Note: the PDK is modified. The flow below ran on ASAP7 with modified .lib files, in which the cells' delays, pin capacitances and power were randomly rescaled. The results are therefore not those of the original ASAP7. The other PDK files (.lef, .gds, wire RC) are unchanged.

File: src/rtl/micro_core.sv
// -----------------------------------------------------------------------------
// micro_core
//   A small multi-cycle accumulator-style core. It accepts one instruction at a
//   time through a valid/ready handshake, sequences it through
//   FETCH -> EXEC -> (MEM) -> WB, and owns a register file, an internal data
//   memory (synchronous read, no reset) and an output port register.
//
// Parameters
//   DATA_W    : width of registers, memory words, ALU and out
//   NREG      : register-file entries (power of 2, >= 2)
//   MEM_DEPTH : data-memory words (power of 2)
//
// Ports
//   clk         in   single clock, all state changes on rising edge
//   rst         in   synchronous active-high reset
//   instr       in   instruction word {opcode[3:0], rd, rs/imm}
//   instr_valid in   instr is valid this cycle
//   instr_ready out  high only in FETCH
//   out         out  output port register (written by OUT)
//   out_valid   out  one-cycle pulse after an OUT write-back
//   carry_flag  out  carry (SUM) / borrow (SMI)
//   zero_flag   out  result of last SUM/SMI was zero
// -----------------------------------------------------------------------------
module micro_core #(
    parameter int DATA_W    = 8,
    parameter int NREG      = 4,
    parameter int MEM_DEPTH = 16,
    localparam int RSEL_W   = $clog2(NREG),
    localparam int AW       = $clog2(MEM_DEPTH),
    localparam int INSTR_W  = 4 + 2 * RSEL_W
) (
    input  logic               clk,
    input  logic               rst,
    input  logic [INSTR_W-1:0] instr,
    input  logic               instr_valid,
    output logic               instr_ready,
    output logic [DATA_W-1:0]  out,
    output logic               out_valid,
    output logic               carry_flag,
    output logic               zero_flag
);

    localparam logic [3:0] OP_LD  = 4'b0000;
    localparam logic [3:0] OP_ST  = 4'b0001;
    localparam logic [3:0] OP_MR  = 4'b0011;
    localparam logic [3:0] OP_SUM = 4'b0100;
    localparam logic [3:0] OP_SMI = 4'b1100;
    localparam logic [3:0] OP_OUT = 4'b0101;
    localparam logic [3:0] OP_LDI = 4'b0110;

    typedef enum logic [1:0] {
        S_FETCH = 2'd0,
        S_EXEC  = 2'd1,
        S_MEM   = 2'd2,
        S_WB    = 2'd3
    } state_t;

    state_t state_q, state_d;

    logic [INSTR_W-1:0] ir_q;
    logic [DATA_W-1:0]  regs_q [NREG];
    logic [DATA_W-1:0]  mem_q  [MEM_DEPTH];
    logic [DATA_W-1:0]  rdata_q;
    logic [DATA_W-1:0]  out_q;
    logic               out_valid_q;
    logic               carry_q;
    logic               zero_q;

    // Instruction fields decoded from the latched IR
    logic [3:0]        ir_op;
    logic [RSEL_W-1:0] ir_rd;
    logic [RSEL_W-1:0] ir_rs;
    logic [DATA_W-1:0] rd_val;
    logic [DATA_W-1:0] rs_val;
    logic [DATA_W-1:0] imm_ext;
    logic [AW-1:0]     mem_addr;

    assign ir_op    = ir_q[INSTR_W-1 -: 4];
    assign ir_rd    = ir_q[2*RSEL_W-1 -: RSEL_W];
    assign ir_rs    = ir_q[RSEL_W-1:0];
    assign rd_val   = regs_q[ir_rd];
    assign rs_val   = regs_q[ir_rs];
    assign imm_ext  = {{(DATA_W-RSEL_W){1'b0}}, ir_rs};
    // High address bits are dropped so addresses wrap modulo MEM_DEPTH
    assign mem_addr = rs_val[AW-1:0];

    // FSM control strobes
    logic accept;
    logic mem_we;
    logic mem_re;
    logic wb_en;

    // ------------------------------------------------------------------
    // FSM: state register
    // ------------------------------------------------------------------
    always_ff @(posedge clk) begin
        if (rst) begin
            state_q <= S_FETCH;
        end else begin
            state_q <= state_d;
        end
    end

    // ------------------------------------------------------------------
    // FSM: next-state logic
    // ------------------------------------------------------------------
    always_comb begin
        state_d = state_q;
        case (state_q)
            S_FETCH: if (accept) state_d = S_EXEC;
            S_EXEC: begin
                if (ir_op == OP_LD)      state_d = S_MEM;
                else if (ir_op == OP_ST) state_d = S_FETCH;
                else                     state_d = S_WB;
            end
            S_MEM:   state_d = S_WB;
            S_WB:    state_d = S_FETCH;
            default: state_d = S_FETCH;
        endcase
    end

    // ------------------------------------------------------------------
    // FSM: outputs
    // ------------------------------------------------------------------
    always_comb begin
        instr_ready = (state_q == S_FETCH);
        accept      = instr_ready && instr_valid;
        mem_we      = (state_q == S_EXEC) && (ir_op == OP_ST);
        mem_re      = (state_q == S_MEM);
        wb_en       = (state_q == S_WB);
    end

    // ------------------------------------------------------------------
    // Write-back datapath: ALU and write enables
    // ------------------------------------------------------------------
    logic [DATA_W:0]   alu;
    logic              reg_we;
    logic [DATA_W-1:0] reg_wdata;
    logic              flag_we;
    logic              out_we;

    always_comb begin
        alu       = '0;
        reg_we    = 1'b0;
        reg_wdata = '0;
        flag_we   = 1'b0;
        out_we    = 1'b0;

        // Bit DATA_W is carry-out for SUM and the borrow for SMI
        case (ir_op)
            OP_SUM:  alu = {1'b0, rd_val} + {1'b0, rs_val};
            OP_SMI:  alu = {1'b0, rd_val} - {1'b0, imm_ext};
            default: alu = '0;
        endcase

        if (wb_en) begin
            case (ir_op)
                OP_LD: begin
                    reg_we    = 1'b1;
                    reg_wdata = rdata_q;
                end
                OP_MR: begin
                    reg_we    = 1'b1;
                    reg_wdata = rs_val;
                end
                OP_SUM, OP_SMI: begin
                    reg_we    = 1'b1;
                    reg_wdata = alu[DATA_W-1:0];
                    flag_we   = 1'b1;
                end
                OP_OUT: out_we = 1'b1;
                OP_LDI: begin
                    reg_we    = 1'b1;
                    reg_wdata = imm_ext;
                end
                default: ;
            endcase
        end
    end

    // ------------------------------------------------------------------
    // Register file: one flop bank per entry
    // ------------------------------------------------------------------
    generate
        for (genvar gi = 0; gi < NREG; gi++) begin : g_reg
            always_ff @(posedge clk) begin
                if (rst) begin
                    regs_q[gi] <= '0;
                end else if (reg_we && (ir_rd == RSEL_W'(gi))) begin
                    regs_q[gi] <= reg_wdata;
                end
            end
        end
    endgenerate

    // ------------------------------------------------------------------
    // IR, flags and output port
    // ------------------------------------------------------------------
    always_ff @(posedge clk) begin
        if (rst) begin
            ir_q        <= '0;
            out_q       <= '0;
            out_valid_q <= 1'b0;
            carry_q     <= 1'b0;
            zero_q      <= 1'b0;
        end else begin
            out_valid_q <= out_we;
            if (accept) begin
                ir_q <= instr;
            end
            if (out_we) begin
                out_q <= rd_val;
            end
            if (flag_we) begin
                carry_q <= alu[DATA_W];
                zero_q  <= (alu[DATA_W-1:0] == '0);
            end
        end
    end

    // ------------------------------------------------------------------
    // Data memory: contents survive reset; reset only blocks the write
    // ------------------------------------------------------------------
    always_ff @(posedge clk) begin
        if (mem_we && !rst) begin
            mem_q[mem_addr] <= rd_val;
        end
        if (mem_re) begin
            rdata_q <= mem_q[mem_addr];
        end
    end

    assign out        = out_q;
    assign out_valid  = out_valid_q;
    assign carry_flag = carry_q;
    assign zero_flag  = zero_q;

endmodule

File: config.mk
export PLATFORM = asap7
export DESIGN_NAME = micro_core
export DESIGN_NICKNAME = d
export VERILOG_FILES = /design/src/rtl/micro_core.sv
export SDC_FILE = /design/constraint.sdc
export NUM_CORES = 1
export LEC_CHECK = 0
export ABC_AREA = 1
export ABC_CLOCK_PERIOD_IN_PS = 540
export BC_NLDM_LIB_FILES = /design/modified/asap7sc7p5t_AO_RVT_FF_nldm_211120.lib /design/modified/asap7sc7p5t_INVBUF_RVT_FF_nldm_220122.lib /design/modified/asap7sc7p5t_OA_RVT_FF_nldm_211120.lib /design/modified/asap7sc7p5t_SIMPLE_RVT_FF_nldm_211120.lib /design/modified/asap7sc7p5t_SEQ_RVT_FF_nldm_220123.lib
export BUFFER_PORTS_ARGS = -buffer_cell BUFx2_ASAP7_75t_R
export CAP_MARGIN = 10
export CORE_MARGIN = 1
export CORE_UTILIZATION = 50
export CORNER = BC
export DETAILED_ROUTE_END_ITERATION = 10
export GPL_ROUTABILITY_DRIVEN = 0
export GPL_TIMING_DRIVEN = 0
export HOLD_SLACK_MARGIN = 8.0
export PLACE_DENSITY = 0.68
export SLEW_MARGIN = 40
export SYNTH_ARGS = -nofsm -noshare
export SYNTH_HDL_FRONTEND = slang
export SYNTH_SLANG_ARGS = --single-unit
File: constraint.sdc
# times in ps, capacitances in fF
create_clock -name clk -period 540 [get_ports clk]
set_input_delay 54 -clock clk [delete_from_list [all_inputs] [get_ports clk]]
set_output_delay 54 -clock clk [all_outputs]
set_load 0.5 [all_outputs]
File: asap7_excerpts/config.mk
# From asap7/config.mk (excerpt)
# The design's config.mk overrides what is set with ?=.
export DONT_USE_CELLS          = *x1p*_ASAP7* *xp*_ASAP7*
export DONT_USE_CELLS          += SDF* ICG*
export IO_PLACER_H             ?= M4
export IO_PLACER_V             ?= M5
export PLACE_DENSITY ?= 0.60
export MIN_ROUTING_LAYER       ?= M2
export MIN_CLK_ROUTING_LAYER   ?= M4
export MAX_ROUTING_LAYER       ?= M7
File: asap7_excerpts/tech.lef
# From asap7/lef/asap7_tech_1x_201209.lef (excerpt)
LAYER M1
  TYPE ROUTING ;
  DIRECTION VERTICAL ;
  PITCH 0.036 ;
  WIDTH 0.018 ;
END M1
LAYER M2
  TYPE ROUTING ;
  DIRECTION HORIZONTAL ;
  WIDTH 0.018 ;
  PITCH 0.045 0.036 ;
END M2
LAYER M3
  TYPE ROUTING ;
  DIRECTION VERTICAL ;
  PITCH 0.036 ;
  WIDTH 0.018 ;
END M3
LAYER M4
  TYPE ROUTING ;
  DIRECTION HORIZONTAL ;
  PITCH 0.048 ;
  WIDTH 0.024 ;
END M4
LAYER M5
  TYPE ROUTING ;
  DIRECTION VERTICAL ;
  PITCH 0.048 ;
  WIDTH 0.024 ;
END M5
LAYER M6
  TYPE ROUTING ;
  DIRECTION HORIZONTAL ;
  PITCH 0.064 ;
  WIDTH 0.032 ;
END M6
LAYER M7
  TYPE ROUTING ;
  DIRECTION VERTICAL ;
  PITCH 0.064 ;
  WIDTH 0.032 ;
  TYPE ROUTING ;
  DIRECTION VERTICAL ;
END M7
# From asap7/lef/asap7sc7p5t_28_R_1x_220121a.lef (excerpt)
SITE asap7sc7p5t
  CLASS CORE ;
  SIZE 0.054 BY 0.270 ;
END asap7sc7p5t
File: asap7_excerpts/setRC.tcl
# From asap7/setRC.tcl (excerpt)
# Resistance in kohm and capacitance in fF, per um of wire. Final timing uses extracted values instead.
set_layer_rc -layer M2 -resistance 4.62311E-02 -capacitance 1.84542E-01
set_layer_rc -layer M3 -resistance 3.63251E-02 -capacitance 1.53955E-01
set_layer_rc -layer M4 -resistance 2.03083E-02 -capacitance 1.89434E-01
set_layer_rc -layer M5 -resistance 1.93005E-02 -capacitance 1.71593E-01
set_layer_rc -layer M6 -resistance 1.18619E-02 -capacitance 1.76146E-01
set_layer_rc -layer M7 -resistance 1.25311E-02 -capacitance 1.47030E-01
set_wire_rc -signal -resistance 3.23151E-02 -capacitance 1.73323E-01
set_wire_rc -clock -resistance 5.13971E-02 -capacitance 1.44549E-01
File: asap7_excerpts/modified/cells.lib
/* modified .lib: these are not the original PDK's values */
/* Excerpt of the modified library that the flow read. Cells: for some kinds of gate, the type with
   the most total area after synthesis of run 1. It also covers part of the worst setup path after
   synthesis of run 1. Delay tables are given for some arcs of that path, cut to the rows and
   columns near its slews and loads. Where several tables fit an arc's edges, the slowest sets its
   delay; tables that set no delay on this path are left out. The other tables are samples, cut to
   their first index points. Units and nominal conditions, the same in each file, are given once.
   Everything else is left out. */
/* /design/modified/asap7sc7p5t_AO_RVT_FF_nldm_211120.lib (modified) */
library (asap7sc7p5t_AO_RVT_FF_nldm_211120) {
  delay_model : table_lookup;
  capacitive_load_unit (1,ff);
  leakage_power_unit : "1pW";
  time_unit : "1ps";
  voltage_unit : "1V";
  nom_voltage : 0.77;
  lu_table_template (delay_template_7x7_x1) {
    variable_1 : input_net_transition;
    variable_2 : total_output_net_capacitance;
  }
  cell (AO21x1_ASAP7_75t_R) {
    area : 0.08748;
    pin (Y) {
      direction : output;
      function : "(A1 * A2) + (B)";
      max_capacitance : 46.08;
      timing () {
        related_pin : "A1";
        timing_sense : positive_unate;
        timing_type : combinational;
        cell_fall (delay_template_7x7_x1) {
          index_1 ("10, 20, 40");
          index_2 ("0.72, 1.44, 2.88");
          values ( \
            "19.5295, 22.2361, 26.933", \
            "23.0961, 25.8249, 30.5307", \
            "28.3145, 31.1047, 35.9455" \
          );
        }
      }
    }
    pin (A1) {
      direction : input;
      capacitance : 0.545607;
      rise_capacitance : 0.545607;
      fall_capacitance : 0.538205;
    }
    pin (A2) {
      direction : input;
      capacitance : 0.558072;
      rise_capacitance : 0.558072;
      fall_capacitance : 0.557921;
    }
    pin (B) {
      direction : input;
      capacitance : 0.558327;
      rise_capacitance : 0.5516;
      fall_capacitance : 0.558327;
    }
  }
  cell (AO22x1_ASAP7_75t_R) {
    area : 0.13122;
    leakage_power () {
      value : 48.8768;
    }
    pin (Y) {
      direction : output;
      function : "(A1 * A2) + (B1 * B2)";
      max_capacitance : 46.08;
    }
    pin (A1) {
      direction : input;
      capacitance : 0.365306;
      rise_capacitance : 0.365306;
      fall_capacitance : 0.365101;
    }
    pin (A2) {
      direction : input;
      capacitance : 0.396962;
      rise_capacitance : 0.392088;
      fall_capacitance : 0.396962;
    }
    pin (B1) {
      direction : input;
      capacitance : 0.386748;
      rise_capacitance : 0.386748;
      fall_capacitance : 0.382179;
    }
    pin (B2) {
      direction : input;
      capacitance : 0.410194;
      rise_capacitance : 0.410194;
      fall_capacitance : 0.409686;
    }
  }
}
/* /design/modified/asap7sc7p5t_INVBUF_RVT_FF_nldm_220122.lib (modified) */
library (asap7sc7p5t_INVBUF_RVT_FF_nldm_211120) {
  lu_table_template (delay_template_7x7_x1) {
    variable_1 : input_net_transition;
    variable_2 : total_output_net_capacitance;
  }
  cell (BUFx2_ASAP7_75t_R) {
    area : 0.0729;
    leakage_power () {
      value : 49.5778;
    }
    pin (Y) {
      direction : output;
      function : "A";
      max_capacitance : 92.16;
      timing () {
        related_pin : "A";
        timing_sense : positive_unate;
        timing_type : combinational;
        cell_rise (delay_template_7x7_x1) {
          index_1 ("20, 40, 80");
          index_2 ("5.76, 11.52");
          values ( \
            "22.0838, 29.3758", \
            "25.6533, 33.0149", \
            "30.3659, 37.673" \
          );
        }
      }
    }
    pin (A) {
      direction : input;
      capacitance : 0.438552;
      rise_capacitance : 0.438552;
      fall_capacitance : 0.438297;
    }
  }
  cell (INVx1_ASAP7_75t_R) {
    area : 0.04374;
    leakage_power () {
      value : 17.9389;
    }
    pin (Y) {
      direction : output;
      function : "!A";
      max_capacitance : 46.08;
    }
    pin (A) {
      direction : input;
      capacitance : 0.485438;
      rise_capacitance : 0.485411;
      fall_capacitance : 0.485438;
    }
  }
  cell (INVx3_ASAP7_75t_R) {
    area : 0.0729;
    pin (Y) {
      direction : output;
      function : "!A";
      max_capacitance : 92.16;
      timing () {
        related_pin : "A";
        timing_sense : negative_unate;
        timing_type : combinational;
        cell_fall (delay_template_7x7_x1) {
          index_1 ("10, 20");
          index_2 ("1.44, 2.88, 5.76");
          values ( \
            "4.98085, 6.60302, 9.17892", \
            "6.17986, 8.40177, 11.8008" \
          );
        }
      }
    }
    pin (A) {
      direction : input;
      capacitance : 1.39121;
      rise_capacitance : 1.39066;
      fall_capacitance : 1.39121;
    }
  }
}
/* /design/modified/asap7sc7p5t_OA_RVT_FF_nldm_211120.lib (modified) */
library (asap7sc7p5t_OA_RVT_FF_nldm_211120) {
  lu_table_template (delay_template_7x7_x1) {
    variable_1 : input_net_transition;
    variable_2 : total_output_net_capacitance;
  }
  power_lut_template (power_template_7x7_x1) {
    variable_1 : input_transition_time;
    variable_2 : total_output_net_capacitance;
  }
  cell (OA21x2_ASAP7_75t_R) {
    area : 0.10206;
    leakage_power () {
      value : 74.5876;
    }
    pin (Y) {
      direction : output;
      function : "(A1 * B) + (A2 * B)";
      max_capacitance : 92.16;
      internal_power () {
        related_pin : "B";
        when : "(!A1 * A2)";
        rise_power (power_template_7x7_x1) {
          index_1 ("5, 10");
          index_2 ("1.44, 2.88");
          values ( \
            "0.344916, 0.360878", \
            "0.335544, 0.350446" \
          );
        }
      }
    }
    pin (A1) {
      direction : input;
      capacitance : 0.587439;
      rise_capacitance : 0.579614;
      fall_capacitance : 0.587439;
    }
    pin (A2) {
      direction : input;
      capacitance : 0.616065;
      rise_capacitance : 0.616065;
      fall_capacitance : 0.616;
    }
    pin (B) {
      direction : input;
      capacitance : 0.604505;
      rise_capacitance : 0.604505;
      fall_capacitance : 0.597789;
    }
  }
  cell (OAI21x1_ASAP7_75t_R) {
    area : 0.11664;
    pin (Y) {
      direction : output;
      function : "(!A1 * !A2) + (!B)";
      max_capacitance : 46.08;
      timing () {
        related_pin : "B";
        timing_sense : negative_unate;
        timing_type : combinational;
        when : "(!A1 * A2)";
        cell_fall (delay_template_7x7_x1) {
          index_1 ("5, 10");
          index_2 ("0.72, 1.44");
          values ( \
            "6.15843, 7.63001", \
            "7.47275, 8.99256" \
          );
        }
      }
    }
    pin (A1) {
      direction : input;
      capacitance : 1.17725;
      rise_capacitance : 1.17725;
      fall_capacitance : 1.16367;
    }
    pin (A2) {
      direction : input;
      capacitance : 1.02497;
      rise_capacitance : 1.02373;
      fall_capacitance : 1.02497;
    }
    pin (B) {
      direction : input;
      capacitance : 1.30995;
      rise_capacitance : 1.30936;
      fall_capacitance : 1.30995;
    }
  }
}
/* /design/modified/asap7sc7p5t_SIMPLE_RVT_FF_nldm_211120.lib (modified) */
library (asap7sc7p5t_SIMPLE_RVT_FF_nldm_250407) {
  lu_table_template (delay_template_7x7) {
    variable_1 : input_net_transition;
    variable_2 : total_output_net_capacitance;
  }
  power_lut_template (power_template_7x7) {
    variable_1 : input_transition_time;
    variable_2 : total_output_net_capacitance;
  }
  cell (AND3x1_ASAP7_75t_R) {
    area : 0.08748;
    cell_leakage_power : 38.0446;
    leakage_power () {
      value : 38.0446;
    }
    pin (Y) {
      direction : output;
      function : "(A * B * C)";
      max_capacitance : 46.08;
      timing () {
        related_pin : "B";
        timing_sense : positive_unate;
        timing_type : combinational;
        cell_rise (delay_template_7x7) {
          index_1 ("20, 40");
          index_2 ("0.72, 1.44, 2.88");
          values ( \
            "17.2298, 19.5278, 23.4546", \
            "19.606, 21.966, 25.9826" \
          );
        }
      }
    }
    pin (A) {
      direction : input;
      capacitance : 0.653322;
      rise_capacitance : 0.652422;
      fall_capacitance : 0.653322;
    }
    pin (B) {
      direction : input;
      capacitance : 0.612447;
      rise_capacitance : 0.612447;
      fall_capacitance : 0.601276;
    }
    pin (C) {
      direction : input;
      capacitance : 0.645417;
      rise_capacitance : 0.645417;
      fall_capacitance : 0.633478;
    }
  }
  cell (FAx1_ASAP7_75t_R) {
    area : 0.20412;
    cell_leakage_power : 154.156;
    leakage_power () {
      value : 154.156;
    }
    pin (CON) {
      direction : output;
      function : "(!A * !B) + (!A * !CI) + (!B * !CI)";
      max_capacitance : 46.08;
      timing () {
        related_pin : "A";
        timing_sense : negative_unate;
        timing_type : combinational;
        when : "(!B * CI)";
        cell_fall (delay_template_7x7) {
          index_1 ("20, 40");
          index_2 ("1.44, 2.88, 5.76");
          values ( \
            "14.4456, 19.3537, 29.1088", \
            "17.0508, 22.446, 32.4094" \
          );
        }
      }
    }
    pin (SN) {
      direction : output;
      function : "(A * B * !CI) + (A * !B * CI) + (!A * B * CI) + (!A * !B * !CI)";
      max_capacitance : 46.08;
    }
    pin (A) {
      direction : input;
      capacitance : 1.96155;
      rise_capacitance : 1.96155;
      fall_capacitance : 1.95974;
    }
    pin (B) {
      direction : input;
      capacitance : 2.1523;
      rise_capacitance : 2.14916;
      fall_capacitance : 2.1523;
    }
    pin (CI) {
      direction : input;
      capacitance : 1.58524;
      rise_capacitance : 1.58308;
      fall_capacitance : 1.58524;
    }
  }
  cell (NAND2x1_ASAP7_75t_R) {
    area : 0.08748;
    cell_leakage_power : 54.7671;
    leakage_power () {
      value : 54.7671;
    }
    pin (Y) {
      direction : output;
      function : "(!A) + (!B)";
      max_capacitance : 46.08;
      timing () {
        related_pin : "A";
        timing_sense : negative_unate;
        timing_type : combinational;
        cell_rise (delay_template_7x7) {
          index_1 ("10, 20, 40");
          index_2 ("2.88, 5.76");
          values ( \
            "19.6183, 29.441", \
            "24.0179, 33.8584", \
            "31.846, 42.8672" \
          );
        }
      }
    }
    pin (A) {
      direction : input;
      capacitance : 1.0574;
      rise_capacitance : 1.0574;
      fall_capacitance : 1.0244;
    }
    pin (B) {
      direction : input;
      capacitance : 1.05894;
      rise_capacitance : 1.05736;
      fall_capacitance : 1.05894;
    }
  }
  cell (NOR2x1_ASAP7_75t_R) {
    area : 0.08748;
    cell_leakage_power : 25.2301;
    leakage_power () {
      value : 25.2301;
    }
    pin (Y) {
      direction : output;
      function : "(!A * !B)";
      max_capacitance : 46.08;
      internal_power () {
        related_pin : "B";
        rise_power (power_template_7x7) {
          index_1 ("5, 10, 20");
          index_2 ("0.72, 1.44, 2.88");
          values ( \
            "0.827543, 0.846668, 0.862049", \
            "0.80628, 0.82214, 0.843041", \
            "0.802523, 0.81057, 0.8239" \
          );
        }
      }
    }
    pin (A) {
      direction : input;
      capacitance : 0.849763;
      rise_capacitance : 0.821145;
      fall_capacitance : 0.849763;
    }
    pin (B) {
      direction : input;
      capacitance : 0.861268;
      rise_capacitance : 0.861268;
      fall_capacitance : 0.859739;
    }
  }
  cell (NOR3x1_ASAP7_75t_R) {
    area : 0.16038;
    pin (Y) {
      direction : output;
      function : "(!A * !B * !C)";
      max_capacitance : 46.08;
      timing () {
        related_pin : "A";
        timing_sense : negative_unate;
        timing_type : combinational;
        cell_rise (delay_template_7x7) {
          index_1 ("10, 20");
          index_2 ("0.72, 1.44, 2.88");
          values ( \
            "5.83062, 7.34168, 10.2163", \
            "7.07416, 9.0633, 12.3598" \
          );
        }
      }
    }
    pin (A) {
      direction : input;
      capacitance : 1.11948;
      rise_capacitance : 1.11948;
      fall_capacitance : 1.11581;
    }
    pin (B) {
      direction : input;
      capacitance : 1.08926;
      rise_capacitance : 1.05083;
      fall_capacitance : 1.08926;
    }
    pin (C) {
      direction : input;
      capacitance : 1.05862;
      rise_capacitance : 1.016;
      fall_capacitance : 1.05862;
    }
  }
  cell (OR4x1_ASAP7_75t_R) {
    area : 0.10206;
    cell_leakage_power : 57.3637;
    leakage_power () {
      value : 57.3637;
    }
    pin (Y) {
      direction : output;
      function : "(A) + (B) + (C) + (D)";
      max_capacitance : 46.08;
      timing () {
        related_pin : "A";
        timing_sense : positive_unate;
        timing_type : combinational;
        cell_rise (delay_template_7x7) {
          index_1 ("5, 10, 20");
          index_2 ("0.72, 1.44, 2.88");
          values ( \
            "11.076, 13.3629, 17.6518", \
            "12.6586, 14.9482, 19.2497", \
            "14.8401, 17.1754, 21.5135" \
          );
        }
      }
    }
    pin (A) {
      direction : input;
      capacitance : 0.578098;
      rise_capacitance : 0.578098;
      fall_capacitance : 0.576734;
    }
    pin (B) {
      direction : input;
      capacitance : 0.540008;
      rise_capacitance : 0.529887;
      fall_capacitance : 0.540008;
    }
    pin (C) {
      direction : input;
      capacitance : 0.538854;
      rise_capacitance : 0.527706;
      fall_capacitance : 0.538854;
    }
    pin (D) {
      direction : input;
      capacitance : 0.55479;
      rise_capacitance : 0.54267;
      fall_capacitance : 0.55479;
    }
  }
  cell (XOR2x2_ASAP7_75t_R) {
    area : 0.16038;
    cell_leakage_power : 141.948;
    leakage_power () {
      value : 141.948;
    }
    pin (Y) {
      direction : output;
      function : "(A * !B) + (!A * B)";
      max_capacitance : 92.16;
      timing () {
        related_pin : "A";
        timing_sense : non_unate;
        timing_type : combinational;
        cell_rise (delay_template_7x7) {
          index_1 ("5, 10");
          index_2 ("1.44, 2.88");
          values ( \
            "22.0626, 24.5318", \
            "23.4641, 25.9372" \
          );
        }
      }
    }
    pin (A) {
      direction : input;
      capacitance : 0.886285;
      rise_capacitance : 0.81766;
      fall_capacitance : 0.886285;
    }
    pin (B) {
      direction : input;
      capacitance : 0.962749;
      rise_capacitance : 0.962749;
      fall_capacitance : 0.956928;
    }
  }
}
/* /design/modified/asap7sc7p5t_SEQ_RVT_FF_nldm_220123.lib (modified) */
library (asap7sc7p5t_SEQ_RVT_FF_nldm_220123) {
  lu_table_template (delay_template_7x7) {
    variable_1 : input_net_transition;
    variable_2 : total_output_net_capacitance;
  }
  power_lut_template (passive_power_template_7x1) {
    variable_1 : input_transition_time;
  }
  cell (DFFHQNx1_ASAP7_75t_R) {
    area : 0.2916;
    leakage_power () {
      value : 131.107;
    }
    pin (QN) {
      direction : output;
      function : "IQN";
      max_capacitance : 46.08;
      timing () {
        related_pin : "CLK";
        timing_sense : non_unate;
        timing_type : rising_edge;
        cell_rise (delay_template_7x7) {
          index_1 ("5, 10, 20");
          index_2 ("0.72, 1.44, 2.88");
          values ( \
            "30.0419, 33.0067, 37.8543", \
            "31.4417, 34.3712, 39.2243", \
            "33.7236, 36.6902, 41.5369" \
          );
        }
      }
    }
    pin (CLK) {
      direction : input;
      capacitance : 0.480249;
      rise_capacitance : 0.476053;
      fall_capacitance : 0.480249;
      internal_power () {
        when : "(!D * !QN)";
        fall_power (passive_power_template_7x1) {
          index_1 ("5, 10, 20");
          values ( \
            "0.978117, 0.970222, 0.963195" \
          );
        }
      }
    }
    pin (D) {
      direction : input;
      capacitance : 0.571642;
      rise_capacitance : 0.571642;
      fall_capacitance : 0.569716;
    }
    ff (IQN,IQNN) {
      clocked_on : "CLK";
      next_state : "!D";
    }
  }
}
(results with the modified .lib)
**Yosys cells after proc, flatten, opt, wreduce, memory -nomap -nowiden**

Memories as Yosys holds them, arrays and structs flattened. A register that Yosys moved wholly into a read port is not among the register bits.
Index checks and enable logic that the tools add are counted.

- Memories kept: 2
- Register bits: 21
- RAM bits: 160

Memory list:

| name | depth | width | read ports | clocked after memory_dff | wr ports | RTL line | RTL |
|---|---|---|---|---|---|---|---|
| mem_q | 16 | 8 | 1 | 1 | 1 | 62 | `logic [DATA_W-1:0] mem_q [MEM_DEPTH];` |
| regs_q | 4 | 8 | 2 | 2 | 4 | 61 | `logic [DATA_W-1:0] regs_q [NREG];` |

- Reduce and logical (&&, ||, !) cells: 14
- Bitwise logic cells: 4
- Mux-type cells: 37
- Equal/unequal tests: 13
- Add/sub/neg operators: 2

Operator list:

| cell | count |
|---|---|
| 2-to-1 mux 8 bit | 5 |
| one-hot mux 8 bit (4 select lines) | 1 |
| 2-to-1 mux 1 bit | 22 |
| one-hot mux 9 bit (2 select lines) | 1 |
| 2-to-1 mux 2 bit | 7 |
| equality test 4 x 3 -> 1 bit, second input constant | 3 |
| adder 8 x 8 -> 9 bit | 1 |
| subtractor 8 x 2 -> 9 bit | 1 |
| equality test 2 bit, second input constant | 4 |
| zero test 8 bit | 1 |
| one-hot mux 2 bit (4 select lines) | 1 |
| logical AND 1 bit | 7 |
| OR reduction 5 bit | 1 |
| equality test 2 x 1 -> 1 bit, second input constant | 2 |
| equality test 4 x 1 -> 1 bit, second input constant | 1 |
| equality test 4 x 2 -> 1 bit, second input constant | 1 |
| equality test 4 bit, second input constant | 1 |
| zero test 2 bit | 2 |
| zero test 4 bit | 1 |
| bitwise OR 1 bit | 4 |
| inequality test 2 x 1 -> 1 bit, second input constant | 1 |
| OR reduction 2 bit | 1 |
| zero test 1 bit | 1 |

**Longest topological paths before layout**

Gate-level depths: netlist of run 1.

- Depth in word-level cells: 9
- Depth in mapped cells: 23
- Gate-level depth less buffers: 21

**Least setup slack after synthesis of run 1**

OpenSTA, ideal clock, no wires.

- Path type: register to register
- Start point: register with a tool-made name
- End point: register zero_q (netlist: zero_flag)
- Setup slack: 225.1 ps
- Period minus slack after synthesis: 314.9 ps
- Library setup time: 13.4 ps
- Data required time: 526.6 ps
- Arrival time: 301.5 ps
- Stages on the path, launching flop included: 19
- Buffers on the path: 3
- Cells stage by stage: DFFHQNx1 -> BUFx4f -> INVx3 -> BUFx3 -> AO21x1 -> AO21x1 -> NAND2x1 -> BUFx2 -> FAx1 -> INVx1 -> FAx1 -> AND3x1 -> AND2x2 -> OAI21x1 -> NOR2x1 -> OAI21x1 -> NOR3x1 -> NOR2x1 -> NOR2x1

RTL lines:

| item | RTL line | RTL |
|---|---|---|
| to (signal assigned) | 216 | `zero_q <= (alu[DATA_W-1:0] == '0);` |
| to (decl) | 67 | `logic zero_q;` |

**Use of the excerpt's cells after synthesis of run 1**

Cells by type:

| cell type | count | area (sq um) |
|---|---|---|
| DFFHQNx1 | 193 | 56.279 |
| OA21x2 | 164 | 16.738 |
| NOR2x1 | 148 | 12.947 |
| NAND2x1 | 103 | 9.010 |
| INVx1 | 160 | 6.998 |
| NOR3x1 | 28 | 4.491 |
| OAI21x1 | 36 | 4.199 |
| AO22x1 | 30 | 3.937 |
| AO21x1 | 41 | 3.587 |
| BUFx2 | 45 | 3.280 |
| AND3x1 | 14 | 1.225 |
| FAx1 | 2 | 0.408 |
| XOR2x2 | 2 | 0.321 |
| OR4x1 | 3 | 0.306 |
| INVx3 | 2 | 0.146 |
| types not in the excerpt (23) | 170 | 22.439 |
| all cells | 1,141 | 146.310 |

**Slew, load and delay along the worst setup path after synthesis of run 1**

OpenSTA, ideal clock, no wires.

- Path type: register to register
- Clock arrival at the launching flip-flop: 0.0 ps

Arcs:

| cell type | arc | edge in and out | slew at the input (ps) | fanout | output load (fF) | cell delay (ps) | arrival at the output (ps) |
|---|---|---|---|---|---|---|---|
| DFFHQNx1 | CLK to QN | rise to rise | 0.0 | 1 | 0.83 | 29.1 | 29.1 |
| BUFx4f | A to Y | rise to rise | 11.9 | 8 | 7.33 | 16.7 | 45.8 |
| INVx3 | A to Y | rise to fall | 13.3 | 7 | 3.77 | 8.1 | 53.9 |
| BUFx3 | A to Y | fall to fall | 9.7 | 10 | 6.79 | 17.7 | 71.6 |
| AO21x1 | A1 to Y | fall to fall | 13.5 | 1 | 0.56 | 20.2 | 91.8 |
| AO21x1 | B to Y | fall to fall | 8.2 | 1 | 1.02 | 20.6 | 112.4 |
| NAND2x1 | A to Y | fall to rise | 10.9 | 9 | 5.73 | 29.8 | 142.2 |
| BUFx2 | A to Y | rise to rise | 50.2 | 10 | 7.18 | 28.7 | 170.8 |
| FAx1 | A to CON | rise to fall | 23.5 | 2 | 1.69 | 15.8 | 186.6 |
| INVx1 | A to Y | fall to rise | 22.8 | 1 | 2.15 | 14.7 | 201.3 |
| FAx1 | B to CON | rise to fall | 18.6 | 2 | 2.02 | 17.9 | 219.2 |
| FAx1 | CON to SN | fall to rise | 25.0 | 2 | 1.19 | 13.4 | 232.5 |
| AND3x1 | B to Y | rise to rise | 28.3 | 1 | 0.58 | 17.8 | 250.3 |
| AND2x2 | B to Y | rise to rise | 7.7 | 1 | 1.31 | 13.3 | 263.6 |
| OAI21x1 | B to Y | rise to fall | 7.1 | 1 | 0.85 | 7.0 | 270.5 |
| NOR2x1 | A to Y | fall to rise | 8.6 | 1 | 1.31 | 6.9 | 277.5 |
| OAI21x1 | B to Y | rise to fall | 8.9 | 1 | 1.12 | 8.0 | 285.5 |
| NOR3x1 | A to Y | fall to rise | 10.6 | 1 | 0.86 | 6.2 | 291.7 |
| NOR2x1 | B to Y | rise to fall | 9.2 | 1 | 0.86 | 5.4 | 297.1 |
| NOR2x1 | B to Y | fall to rise | 6.7 | 1 | 0.57 | 4.5 | 301.5 |

- Arrival time: 301.5 ps
- Data required time: 526.6 ps
- Setup slack: 225.1 ps

(results with the modified .lib)
==> run_results.csv, run 1 <==
group,metric,value,unit
routing,ant_nets,0,
clock_tree,cts_buffers,17,
synth,synth_compound_area_share,29.68,%
placement,place_ws,176.3,ps
routing,viasPerCell,7.297,
synth,avgSynthCellArea,0.1282,um^2
synth,ys_ff_latch,193,
critical_path,regToRegEndpoint,"zero_flag$_SDFFE_PP0P_",
critical_path,crit_required,586,ps
synth,syn_area,146.3,um^2
global_route,grt_overflow_total,0,
synth,synth_xor_area_share,0.3388,%
min_path,worstHoldStart,"instr[5]",
clock_tree,cts.repair.resized,0,
routing,wire_per_inst,2.266,um
status,status,"complete, no violations",
global_route,grt_max_degree,18,
power_and_ir_drop,total_power,0.001856,W
timing,finalCritPeriodShare,68.28,%
critical_path,r2r_slack,171,ps
die,die_w,19.11,um
power_and_ir_drop,switchingPower,0.0005099,W
critical_path,cp.arrival,415,ps
routing,routed_wl,2989,um
clock_tree,clock-sinks,193,
placement,io_buffers,21,
power_and_ir_drop,p_int,0.001346,W
timing,drv_slew,0,
timing,clock.fmax,2712,MHz
cells_and_area,multiInputGateArea,75.99,um^2
clock_tree,cts_buffer_depth,2,
die,die_area,365.0,um^2
clock_tree,clk_pin_slew,14,ps
critical_path,path_cells,"BUFx4f, INVx3, BUFx3, AO21x1, AO21x1, NAND2x1, BUFx2, FAx1, INVx1, FAx1, AND3x1, AND2x2, OAI21x1, NOR2x1, OAI21x1, NOR3x1, NOR2x1, NOR2x1",
critical_path,crit_buf_inv,5,
power_and_ir_drop,ir_worst_vdd,3.036,mV
critical_path,reg2reg_depth,18,
routing,num_vias,9625,
min_path,whs_endpoint,"ir_q[5]$_SDFFE_PP0P_",
cells_and_area,diodes,0,
power_and_ir_drop,power_density,11750,mW/mm^2
cells_and_area,num-fill-cells,1551,
synth,yosys.cell_types.count,38,
synth,synth_comb_area_leader,"compound AO/OA/AOI/OAI gates",
cells_and_area,nets,1194,
cells_and_area,final_cell_mix,"193 x DFFHQNx1, 164 x OA21x2, 160 x INVx1, 148 x NOR2x1, 103 x NAND2x1",
clock_tree,cts-root-buf,"BUFx4",
synth,ys.flop_type,"DFFHQNx1",
routing,first_pass_iters,3,
synth,synth_nets,1154,
die,row_count,63,
job,cap_violations,0,
clock_tree,ctsHoldBuffers,0,
die,die_h,19.11,um
placement,place_hpwl,2232,um
critical_path,path_class,"reg -> reg",
routing,drc_errors,0,
critical_path,crit_top_cell,"NOR2x1",
synth,ys.warnings.count,1,
timing,min_period,368.7,ps
cells_and_area,drive_gt1_share,28.92,%
power_and_ir_drop,swShare,27.47,%
die,initial_utilization,50.41,%
timing,relSlewSlack,71.01,%
critical_path,crit_slowest_cell,"NAND2x1",
clock_tree,postCtsSetupRepairBufs,0,
timing,tns,0,ps
power_and_ir_drop,pwr-share-comb,30.3,%
die,ios,23,
global_route,grt_pass1_wl,4603,um
synth,synthAdderAreaFrac,0.4584,%
die,core,290.3,um^2
critical_path,endpoint_kind,"flip-flop",
min_path,hold_path_class,"in -> reg",
synth,ys_seq_area_share,38.47,%
power_and_ir_drop,power.leakage,70.59,nW
global_route,grt.total_usage,10.11,%
timing,worstMarginPinSlew,92.78,ps
clock_tree,clock_latency,55,ps
clock_tree,h-tree-depth,4,
timing,fin_ws,171.3,ps
critical_path,cpLargestDelayFamily,"simple AND/OR/NAND/NOR gates",
timing,rsz0062_at_grt,"false",
timing,skew,4.791,ps
timing,finalSetupViolations,0,
critical_path,crit_fanout,10,
cells_and_area,mostFrequentLayoutCell,"DFFHQNx1",
clock_tree,cts_tree,"done",
timing,finalHoldViolCount,0,
min_path,whs_path_depth,2,
critical_path,critPathMaxStageDelay,45,ps
synth,synth_async_sr_flop_share,0,%
synth,synth_cells,1141,
global_route,grt_pass1_vias,8540,
routing,drt_iter0_markers,163,
cells_and_area,syn_to_final_growth,7.952,%
cells_and_area,register_area,56.28,um^2
critical_path,startpoint_type,"flip-flop",
synth,synthSimpleGateAreaFrac,21.46,%
power_and_ir_drop,p_seq_share,47.2,%
power_and_ir_drop,p_clk_share,22.5,%
how the worst max path moves through the flow:
| stage | start | to | slack [ps] | cells after the start |
|---|---|---|---|---|
| floorplan | flip-flop | zero_flag$_SDFFE_PP0P_ | 225 | 18 |
| global placement | flip-flop | zero_flag$_SDFFE_PP0P_ | 179 | 18 |
| detailed placement | flip-flop | zero_flag$_SDFFE_PP0P_ | 176 | 18 |
| CTS | flip-flop | zero_flag$_SDFFE_PP0P_ | 175 | 18 |
| global route | flip-flop | zero_flag$_SDFFE_PP0P_ | 153 | 18 |
| finish | flip-flop | zero_flag$_SDFFE_PP0P_ | 171 | 18 |
flip-flops by register name (all words and copies together), names as in the netlist, named ones only:
name / count
out: 8
rdata_q: 8
out_valid: 1
state_q: 2
ir_q: 8
carry_flag: 1
regs_q: 32
zero_flag: 1
mem_q: 128
kinds of logic after synthesis:
family	Yosys count
AO/OA/AOI/OAI	376
XOR/XNOR	3
adder cells (fa/ha/maj)	4
buffers and inverters	243
flip-flops	193
AND/OR/NAND/NOR	322
synthesized netlist by cell type, types with 3 or more instances:
| master | n | share of area (%) |
|---|---|---|
| AOI21x1 | 21 | 1.7 |
| BUFx5 | 4 | 0.32 |
| OA21x2 | 164 | 11 |
| BUFx12f | 4 | 0.72 |
| NOR2x1 | 148 | 8.8 |
| AO22x1 | 30 | 2.7 |
| OR4x1 | 3 | 0.21 |
| INVx2 | 20 | 0.80 |
| OA22x2 | 10 | 1.0 |
| OAI22x1 | 49 | 4.9 |
| INVx1 | 160 | 4.8 |
| AO21x1 | 41 | 2.5 |
| AOI221x1 | 8 | 1.1 |
| NOR2x2 | 16 | 1.6 |
| DFFHQNx1 | 193 | 38 |
| BUFx2 | 45 | 2.2 |
| OAI21x1 | 36 | 2.9 |
| AND2x2 | 5 | 0.30 |
| AND3x1 | 14 | 0.84 |
| OA211x2 | 8 | 0.64 |
| NOR3x1 | 28 | 3.1 |
| AOI22x1 | 8 | 0.80 |
| NAND2x1 | 103 | 6.2 |
routing by layer:
layer	routed length [um]	track usage, %	up-vias
M7	0	0	-
M6	0	0	0
M5	21	1.518	0
M4	219	2.086	18
M3	1370	18.96	403
M2	1378	26.77	5387
M1	-	-	3817
power by group through the flow:
stage / clock (W) / sequential [W] / combinational (W)
floorplan: 0 / 0.000897 / 0.000499
global placement: 0 / 0.000902 / 0.000558
detailed placement: 0 / 0.000902 / 0.000560
CTS: 0.000421 / 0.000877 / 0.000562
global route: 0.000436 / 0.000879 / 0.000585
finish: 0.000417 / 0.000877 / 0.000562
cell type report:
| cell class | instances | share of cell area [%] |
|---|---|---|
| Multi-Input combinational cell | 705 | 48.11 |
| Sequential cell | 193 | 35.63 |
| Inverter | 185 | 5.465 |
| Buffer | 58 | 3.425 |
| Tap cell | 126 | 2.326 |
| Clock buffer | 17 | 2.132 |
| Clock inverter | 14 | 1.939 |
| Timing Repair Buffer | 21 | 0.9693 |
worst reg2reg max path: cells and delay by family (launching register included):
kind,cells,stage delay (ps)
adders and majority gates,2,54
and+or+nand+nor,7,103
AOI/OAI and AO/OA,4,62
buffers and inverters,5,108
DFF,1,33
metrics by stage:
step	std cells	utilization (%)	cell area (um^2)	hold WS [ps]
after detailed placement	1288	52.20	151.5	33.11
after CTS	1319	54.42	157.9	10.79
after global placement	1288	52.20	151.5	33.12
after global routing	1319	54.42	157.9	8.126
final	1319	54.42	157.9	13.31
after floorplan	1141	-	146.3	31.59
Power figures use the tool's default switching activity.
==> inputs of run 2 (changes only) <==
--- a/config.mk
+++ b/config.mk
@@ -6,7 +6,7 @@
 export NUM_CORES = 1
 export LEC_CHECK = 0
 export ABC_AREA = 1
-export ABC_CLOCK_PERIOD_IN_PS = 540
+export ABC_CLOCK_PERIOD_IN_PS = 323
 export BC_NLDM_LIB_FILES = /design/modified/asap7sc7p5t_AO_RVT_FF_nldm_211120.lib /design/modified/asap7sc7p5t_INVBUF_RVT_FF_nldm_220122.lib /design/modified/asap7sc7p5t_OA_RVT_FF_nldm_211120.lib /design/modified/asap7sc7p5t_SIMPLE_RVT_FF_nldm_211120.lib /design/modified/asap7sc7p5t_SEQ_RVT_FF_nldm_220123.lib
 export BUFFER_PORTS_ARGS = -buffer_cell BUFx2_ASAP7_75t_R
 export CAP_MARGIN = 10
@@ -17,7 +17,7 @@
 export GPL_ROUTABILITY_DRIVEN = 0
 export GPL_TIMING_DRIVEN = 0
 export HOLD_SLACK_MARGIN = 8.0
-export PLACE_DENSITY = 0.68
+export PLACE_DENSITY = 0.71
 export SLEW_MARGIN = 40
 export SYNTH_ARGS = -nofsm -noshare
 export SYNTH_HDL_FRONTEND = slang
==> constraint.sdc (replaced) <==
# times in ps, capacitances in fF
create_clock -name clk -period 323 [get_ports clk]
set_input_delay 32.3 -clock clk [delete_from_list [all_inputs] [get_ports clk]]
set_output_delay 32.3 -clock clk [all_outputs]
set_load 0.5 [all_outputs]
(results with the modified .lib)
==> run 2 against run 1 <==
Wire length rose by 0.50%. Via count is 0.45% higher. Largest cell class unchanged. Power up 72%. Largest power group unchanged. Die area unchanged. Sequential power is 66% higher. Critical path type unchanged.
==> run_results.csv, run 2 (synthesized netlist as in run 1, its figures left out) <==
group,metric,value,unit
routing,m3_length,1453,um
routing,wl_m2,1268,um
cells_and_area,nets,1217,
clock_tree,clock-sinks,193,
timing,worstMarginPinSlew,72.46,ps
timing,finalSetupViolations,0,
placement,place_hpwl,2184,um
routing,route.m4.wl,250,um
critical_path,crit_required,371,ps
routing,wire_per_inst,2.237,um
power_and_ir_drop,power.leakage,71.80,nW
cells_and_area,diodes,0,
critical_path,cpLargestDelayFamily,"simple AND/OR/NAND/NOR gates",
timing,rsz0062_at_grt,"false",
timing,min_period,308.3,ps
min_path,hold_path_class,"in -> reg",
power_and_ir_drop,ir_worst_vdd,6.102,mV
routing,drc_errors,0,
clock_tree,h-tree-depth,4,
timing,finalHoldViolCount,0,
critical_path,crit_buf_inv,5,
cells_and_area,fin_util,55.58,%
die,core,290.3,um^2
clock_tree,cts_buffers,17,
min_path,worstHoldStart,"instr[5]",
die,die_area,365.0,um^2
critical_path,endpoint_kind,"flip-flop",
routing,routed_wl,3004,um
placement,placed_cell_area,151.5,um^2
critical_path,cp.arrival,356,ps
die,ios,23,
placement,dp.cells,1288,
routing,viasPerCell,7.199,
cells_and_area,final_cell_mix,"193 x DFFHQNx1, 164 x OA21x2, 161 x INVx1, 148 x NOR2x1, 102 x NAND2x1",
routing,ant_nets,0,
cells_and_area,regMostFlops,"mem_q",
job,cap_violations,0,
die,die_h,19.11,um
cells_and_area,largestRegisters,"mem_q: 128 flops, regs_q: 32 flops",
cells_and_area,instances_no_fill,1343,
critical_path,startpoint_type,"flip-flop",
critical_path,path_cells,"BUFx12f, INVx8, NOR2x1, NOR3x1, NOR2x2, INVx1, NOR2x1, BUFx4f, OAI21x1, OA21x2, FAx1, INVx1, FAx1, AND3x1, AND2x2, OAI21x1, NOR2x1, OAI21x1, NOR3x1, NOR2x1, NOR2x1",
cells_and_area,stdcell_area,161.3,um^2
clock_tree,cts_buffer_depth,2,
routing,drt_iter0_markers,156,
global_route,grt_overflow_total,0,
cells_and_area,syn_to_final_growth,10.25,%
placement,io_buffers,21,
global_route,grt_pass1_vias,8707,
critical_path,crit_fanout,10,
timing,relSlewSlack,77.36,%
die,row_count,63,
timing,tns,0,ps
global_route,grt_max_degree,20,
cells_and_area,drive_gt1_share,30.40,%
cells_and_area,mostFrequentLayoutCell,"DFFHQNx1",
cells_and_area,num-fill-cells,1536,
critical_path,critPathMaxStageDelay,36,ps
status,status,"complete, no violations",
timing,finalCritPeriodShare,95.44,%
clock_tree,clock_latency,58,ps
critical_path,crit_top_cell,"NOR2x1",
clock_tree,cts_tree,"done",
critical_path,crit_slowest_cell,"DFFHQNx1",
timing,clock.fmax,3244,MHz
critical_path,path_class,"reg -> reg",
die,die_w,19.11,um
clock_tree,cts-root-buf,"BUFx4",
timing,drv_slew,0,
global_route,grt_pass1_wl,4641,um
routing,first_pass_iters,3,
die,initial_utilization,50.41,%
routing,num_vias,9668,
power_and_ir_drop,power_density,19780,mW/mm^2
clock_tree,clk_pin_slew,13,ps
timing,skew,5.641,ps
cells_and_area,largest_reg_flops,128,
global_route,grt.total_usage,10.24,%
-- run 2: cell count changes in the layout (fill, tap and decap cells not counted), sizes merged --
cell	before	now
CKINVDC	7	11
BUF	96	120
INV	192	188
-- run 2: worst reg2reg max path, stage delays in order, from the launching register on --
cell	delay (ps)
DFFHQNx1	36
BUFx12f	16
INVx8	13
NOR2x1	7
NOR3x1	8
NOR2x2	9
INVx1	13
NOR2x1	15
BUFx4f	23
OAI21x1	10
OA21x2	17
FAx1	15
INVx1	13
FAx1	32
AND3x1	19
AND2x2	13
OAI21x1	7
NOR2x1	7
OAI21x1	9
NOR3x1	8
NOR2x1	6
NOR2x1	5
-- run 2: timing repair --
action                                  4_1_cts  5_1_grt
setup buffers                                 2        1
endpoints found under the hold margin        15        0
hold buffers                                 21        0
endpoints found under the setup margin       30       13
resized for setup                             2        5
pin swaps                                     2        2
-- run 2: worst paths after layout --
| kind | endpoint | slack, ps | cells past startpoint |
|---|---|---|---|
| setup / recovery | zero_flag$_SDFFE_PP0P_ | 15 | 21 |
| hold / removal | ir_q[5]$_SDFFE_PP0P_ | 12 | 4 |
| setup reg to reg | zero_flag$_SDFFE_PP0P_ | 15 | 21 |
| hold reg to reg | regs_q[0][3]$_SDFFCE_PN0P_ | 33 | 1 |
-- run 2: cell type report --
type | count | area (um^2) | area share (%)
multi-input combinational | 705 | 76.06 | 47.15
sequential | 193 | 56.28 | 34.89
inverter | 185 | 8.631 | 5.351
buffer | 57 | 5.438 | 3.371
clock inverter | 14 | 4.214 | 2.612
clock buffer | 18 | 3.689 | 2.287
tap | 126 | 3.674 | 2.278
timing repair buffer | 45 | 3.324 | 2.061
-- run 2: report_power, final --
| part | switching [W] | internal, W |
|---|---|---|
| Sequential | 0.0000583 | 0.00141 |
| Combinational | 0.000459 | 0.000498 |
| Clock | 0.000367 | 0.000403 |
-- run 2: metrics by stage --
step | hold WS, ps | setup slack, ps | power, W
finish | 12.41 | 14.71 | 0.003191
detailed placement | 32.79 | -44.67 | 0.002448
global route | 8.531 | 0.4577 | 0.003264
global placement | 32.57 | -41.90 | 0.002445
CTS | 8.835 | 1.016 | 0.003193
floorplan | 31.59 | 8.070 | 0.002335
-- run 2: layer usage --
layer | share of wire [%] | track usage [%] | up-vias
M4 | 8.3 | 2.473 | 29
M2 | 42 | 25.28 | 5376
M7 | 0 | 0 | -
M3 | 48 | 20.32 | 399
M6 | 0 | 0 | 0
M1 | - | - | 3864
M5 | 1.0 | 1.777 | 0
==> inputs of run 3 (changes only) <==
--- a/config.mk
+++ b/config.mk
@@ -18,6 +18,7 @@
 export GPL_TIMING_DRIVEN = 0
 export HOLD_SLACK_MARGIN = 8.0
 export PLACE_DENSITY = 0.71
+export RECOVER_POWER = 100
 export SLEW_MARGIN = 40
 export SYNTH_ARGS = -nofsm -noshare
 export SYNTH_HDL_FRONTEND = slang
(results with the modified .lib)
==> run 3 against run 2 <==
Clock power hardly changed. Count of clock-buffer cells in the layout unchanged. First-iteration DRC count is 1.9% lower. Sequential cell count unchanged. Sequential share of layout area up 0.20 points. Sequential power about the same. Maximum frequency is 0.46% higher. Critical path depth unchanged. Combinational power fell by 1%. Hold slack worse by 0.34 ps.
==> run_results.csv, run 3 (synthesized netlist as in run 1, its figures left out) <==
group,metric,value,unit
routing,drc_errors,0,
critical_path,endpoint_kind,"flip-flop",
routing,wl_m2,1262,um
critical_path,crit_top_cell,"NOR2x1",
cells_and_area,diodes,0,
clock_tree,cts_buffer_depth,2,
cells_and_area,regMostFlops,"mem_q",
critical_path,path_cells,"BUFx12f, INVx8, NOR2x1, NOR3x1, NOR2x2, INVx1, NOR2x1, BUFx4f, OAI21x1, OA21x2, FAx1, INVx1, FAx1, AND3x1, AND2x2, OAI21x1, NOR2x1, OAI21x1, NOR3x1, NOR2x1, NOR2x1",
power_and_ir_drop,pwr-share-comb,29.7,%
cells_and_area,nets,1217,
power_and_ir_drop,swShare,27.75,%
die,initial_utilization,50.41,%
critical_path,crit_buf_inv,5,
cells_and_area,mostFrequentLayoutCell,"DFFHQNx1",
power_and_ir_drop,switchingPower,0.0008817,W
die,die_area,365.0,um^2
routing,wire_per_inst,2.241,um
cells_and_area,final_cell_mix,"193 x DFFHQNx1, 173 x INVx1, 164 x OA21x2, 153 x NOR2x1, 102 x NAND2x1",
timing,finalSetupViolations,0,
routing,first_pass_iters,3,
clock_tree,cts_tree,"done",
routing,ant_nets,0,
placement,place_ws,-44.67,ps
timing,drv_slew,0,
power_and_ir_drop,p_seq_share,46.1,%
critical_path,path_class,"reg -> reg",
timing,fin_ws,16.12,ps
timing,timing.hold.ws,12.07,ps
power_and_ir_drop,power.leakage,70.97,nW
die,core,290.3,um^2
status,status,"complete, no violations",
power_and_ir_drop,p_clk_share,24.3,%
critical_path,crit_required,371,ps
critical_path,crit_slowest_cell,"DFFHQNx1",
clock_tree,clk_pin_slew,13,ps
timing,worstMarginPinSlew,72.84,ps
power_and_ir_drop,power_density,19810,mW/mm^2
routing,route.m4.wl,264,um
global_route,grt_overflow_total,0,
timing,rsz0062_at_grt,"false",
global_route,grt_max_degree,20,
critical_path,startpoint_type,"flip-flop",
die,die_w,19.11,um
global_route,grt_pass1_vias,8707,
clock_tree,h-tree-depth,4,
timing,relSlewSlack,77.24,%
cells_and_area,num-fill-cells,1546,
timing,clock.fmax,3259,MHz
min_path,hold_path_class,"in -> reg",
global_route,grt_pass1_wl,4641,um
clock_tree,cts-root-buf,"BUFx4",
routing,num_vias,9692,
critical_path,crit_fanout,10,
critical_path,cpLargestDelayFamily,"simple AND/OR/NAND/NOR gates",
cells_and_area,syn_to_final_growth,9.636,%
power_and_ir_drop,ir_worst_vdd,6.096,mV
routing,m3_length,1450,um
placement,place_hpwl,2184,um
routing,routed_wl,3009,um
global_route,grt.total_usage,10.24,%
die,ios,23,
critical_path,critPathMaxStageDelay,36,ps
placement,io_buffers,21,
timing,finalCritPeriodShare,95.01,%
timing,skew,5.378,ps
power_and_ir_drop,total_power,0.003178,W
die,die_h,19.11,um
cells_and_area,largest_reg_flops,128,
clock_tree,clock-sinks,193,
power_and_ir_drop,p_int,0.002296,W
timing,finalHoldViolCount,0,
cells_and_area,largestRegisters,"mem_q: 128 flops, regs_q: 32 flops",
die,row_count,63,
critical_path,cp.arrival,355,ps
timing,min_period,306.9,ps
clock_tree,clock_latency,58,ps
clock_tree,cts_buffers,17,
routing,viasPerCell,7.217,
routing,drt_iter0_markers,153,
cells_and_area,drive_gt1_share,29.01,%
job,cap_violations,0,
-- run 3: cell count changes in the layout (fill, tap and decap cells not counted) --
cell	delta
INVx2	-11
NOR2x2	-5
NOR2x1	+5
INVx4	-1
INVx1	+12
BUFx2	+4
BUFx3	-2
BUFx12f	-2
-- run 3: repair_timing --
action,CTS,global route
setup buffers,2,1
gates resized for setup,2,5
gates cloned,0,0
endpoints found under the setup margin,30,13
pin swaps,2,2
endpoints found under the hold margin,15,0
hold buffers,21,0
-- run 3: worst min-delay path: stages --
cell	delay (ps)
BUFx2	10
BUFx2	11
BUFx2	11
OA21x2	15
-- run 3: metal layers --
layer  vias up  GRT usage (%)  part of all wire [%]
M1        3864              -                     -
M2        5370          25.28                    42
M3         428          20.32                    48
M4          30          2.473                   8.8
M5           0          1.777                   1.0
M6           0              0                     0
M7           -              0                     0
-- run 3: path summary, 6_finish.rpt --
kind                              start                          to  slack, ps  depth (start not counted)
max reg2reg                   flip-flop      zero_flag$_SDFFE_PP0P_         16                         21
max                           flip-flop      zero_flag$_SDFFE_PP0P_         16                         21
min reg2reg  regs_q[0][3]$_SDFFCE_PN0P_  regs_q[0][3]$_SDFFCE_PN0P_         33                          1
min                            instr[5]        ir_q[5]$_SDFFE_PP0P_         12                          4
-- run 3: final cells by class --
type	count	area (um^2)	area share, %
Multi-Input combinational cell	705	75.77	47.24
Sequential cell	193	56.28	35.08
Inverter	185	8.427	5.254
Buffer	57	5.059	3.154
Clock inverter	14	4.214	2.627
Clock buffer	18	3.689	2.300
Tap cell	126	3.674	2.290
Timing Repair Buffer	45	3.295	2.054
-- run 3: metrics by stage --
step	util (%)	setup TNS, ps	cells	instance area, um^2
6_report	55.26	0	1343	160.4
3_5_place_dp	52.20	-672.3	1288	151.5
5_1_grt	55.26	0	1343	160.4
3_3_place_gp	52.20	-618.5	1288	151.5
2_1_floorplan	-	0	1141	146.3
4_1_cts	55.54	0	1343	161.2
-- run 3: power groups by stage --
| stage | clock network, W | registers (W) | logic (W) |
|---|---|---|---|
| finish | 0.000771 | 0.00146 | 0.000943 |
| global route | 0.000801 | 0.00147 | 0.000981 |
| CTS | 0.000774 | 0.00147 | 0.000954 |
| detailed placement | 0 | 0.00151 | 0.000942 |
| global placement | 0 | 0.00151 | 0.000938 |
| floorplan | 0 | 0.00150 | 0.000835 |
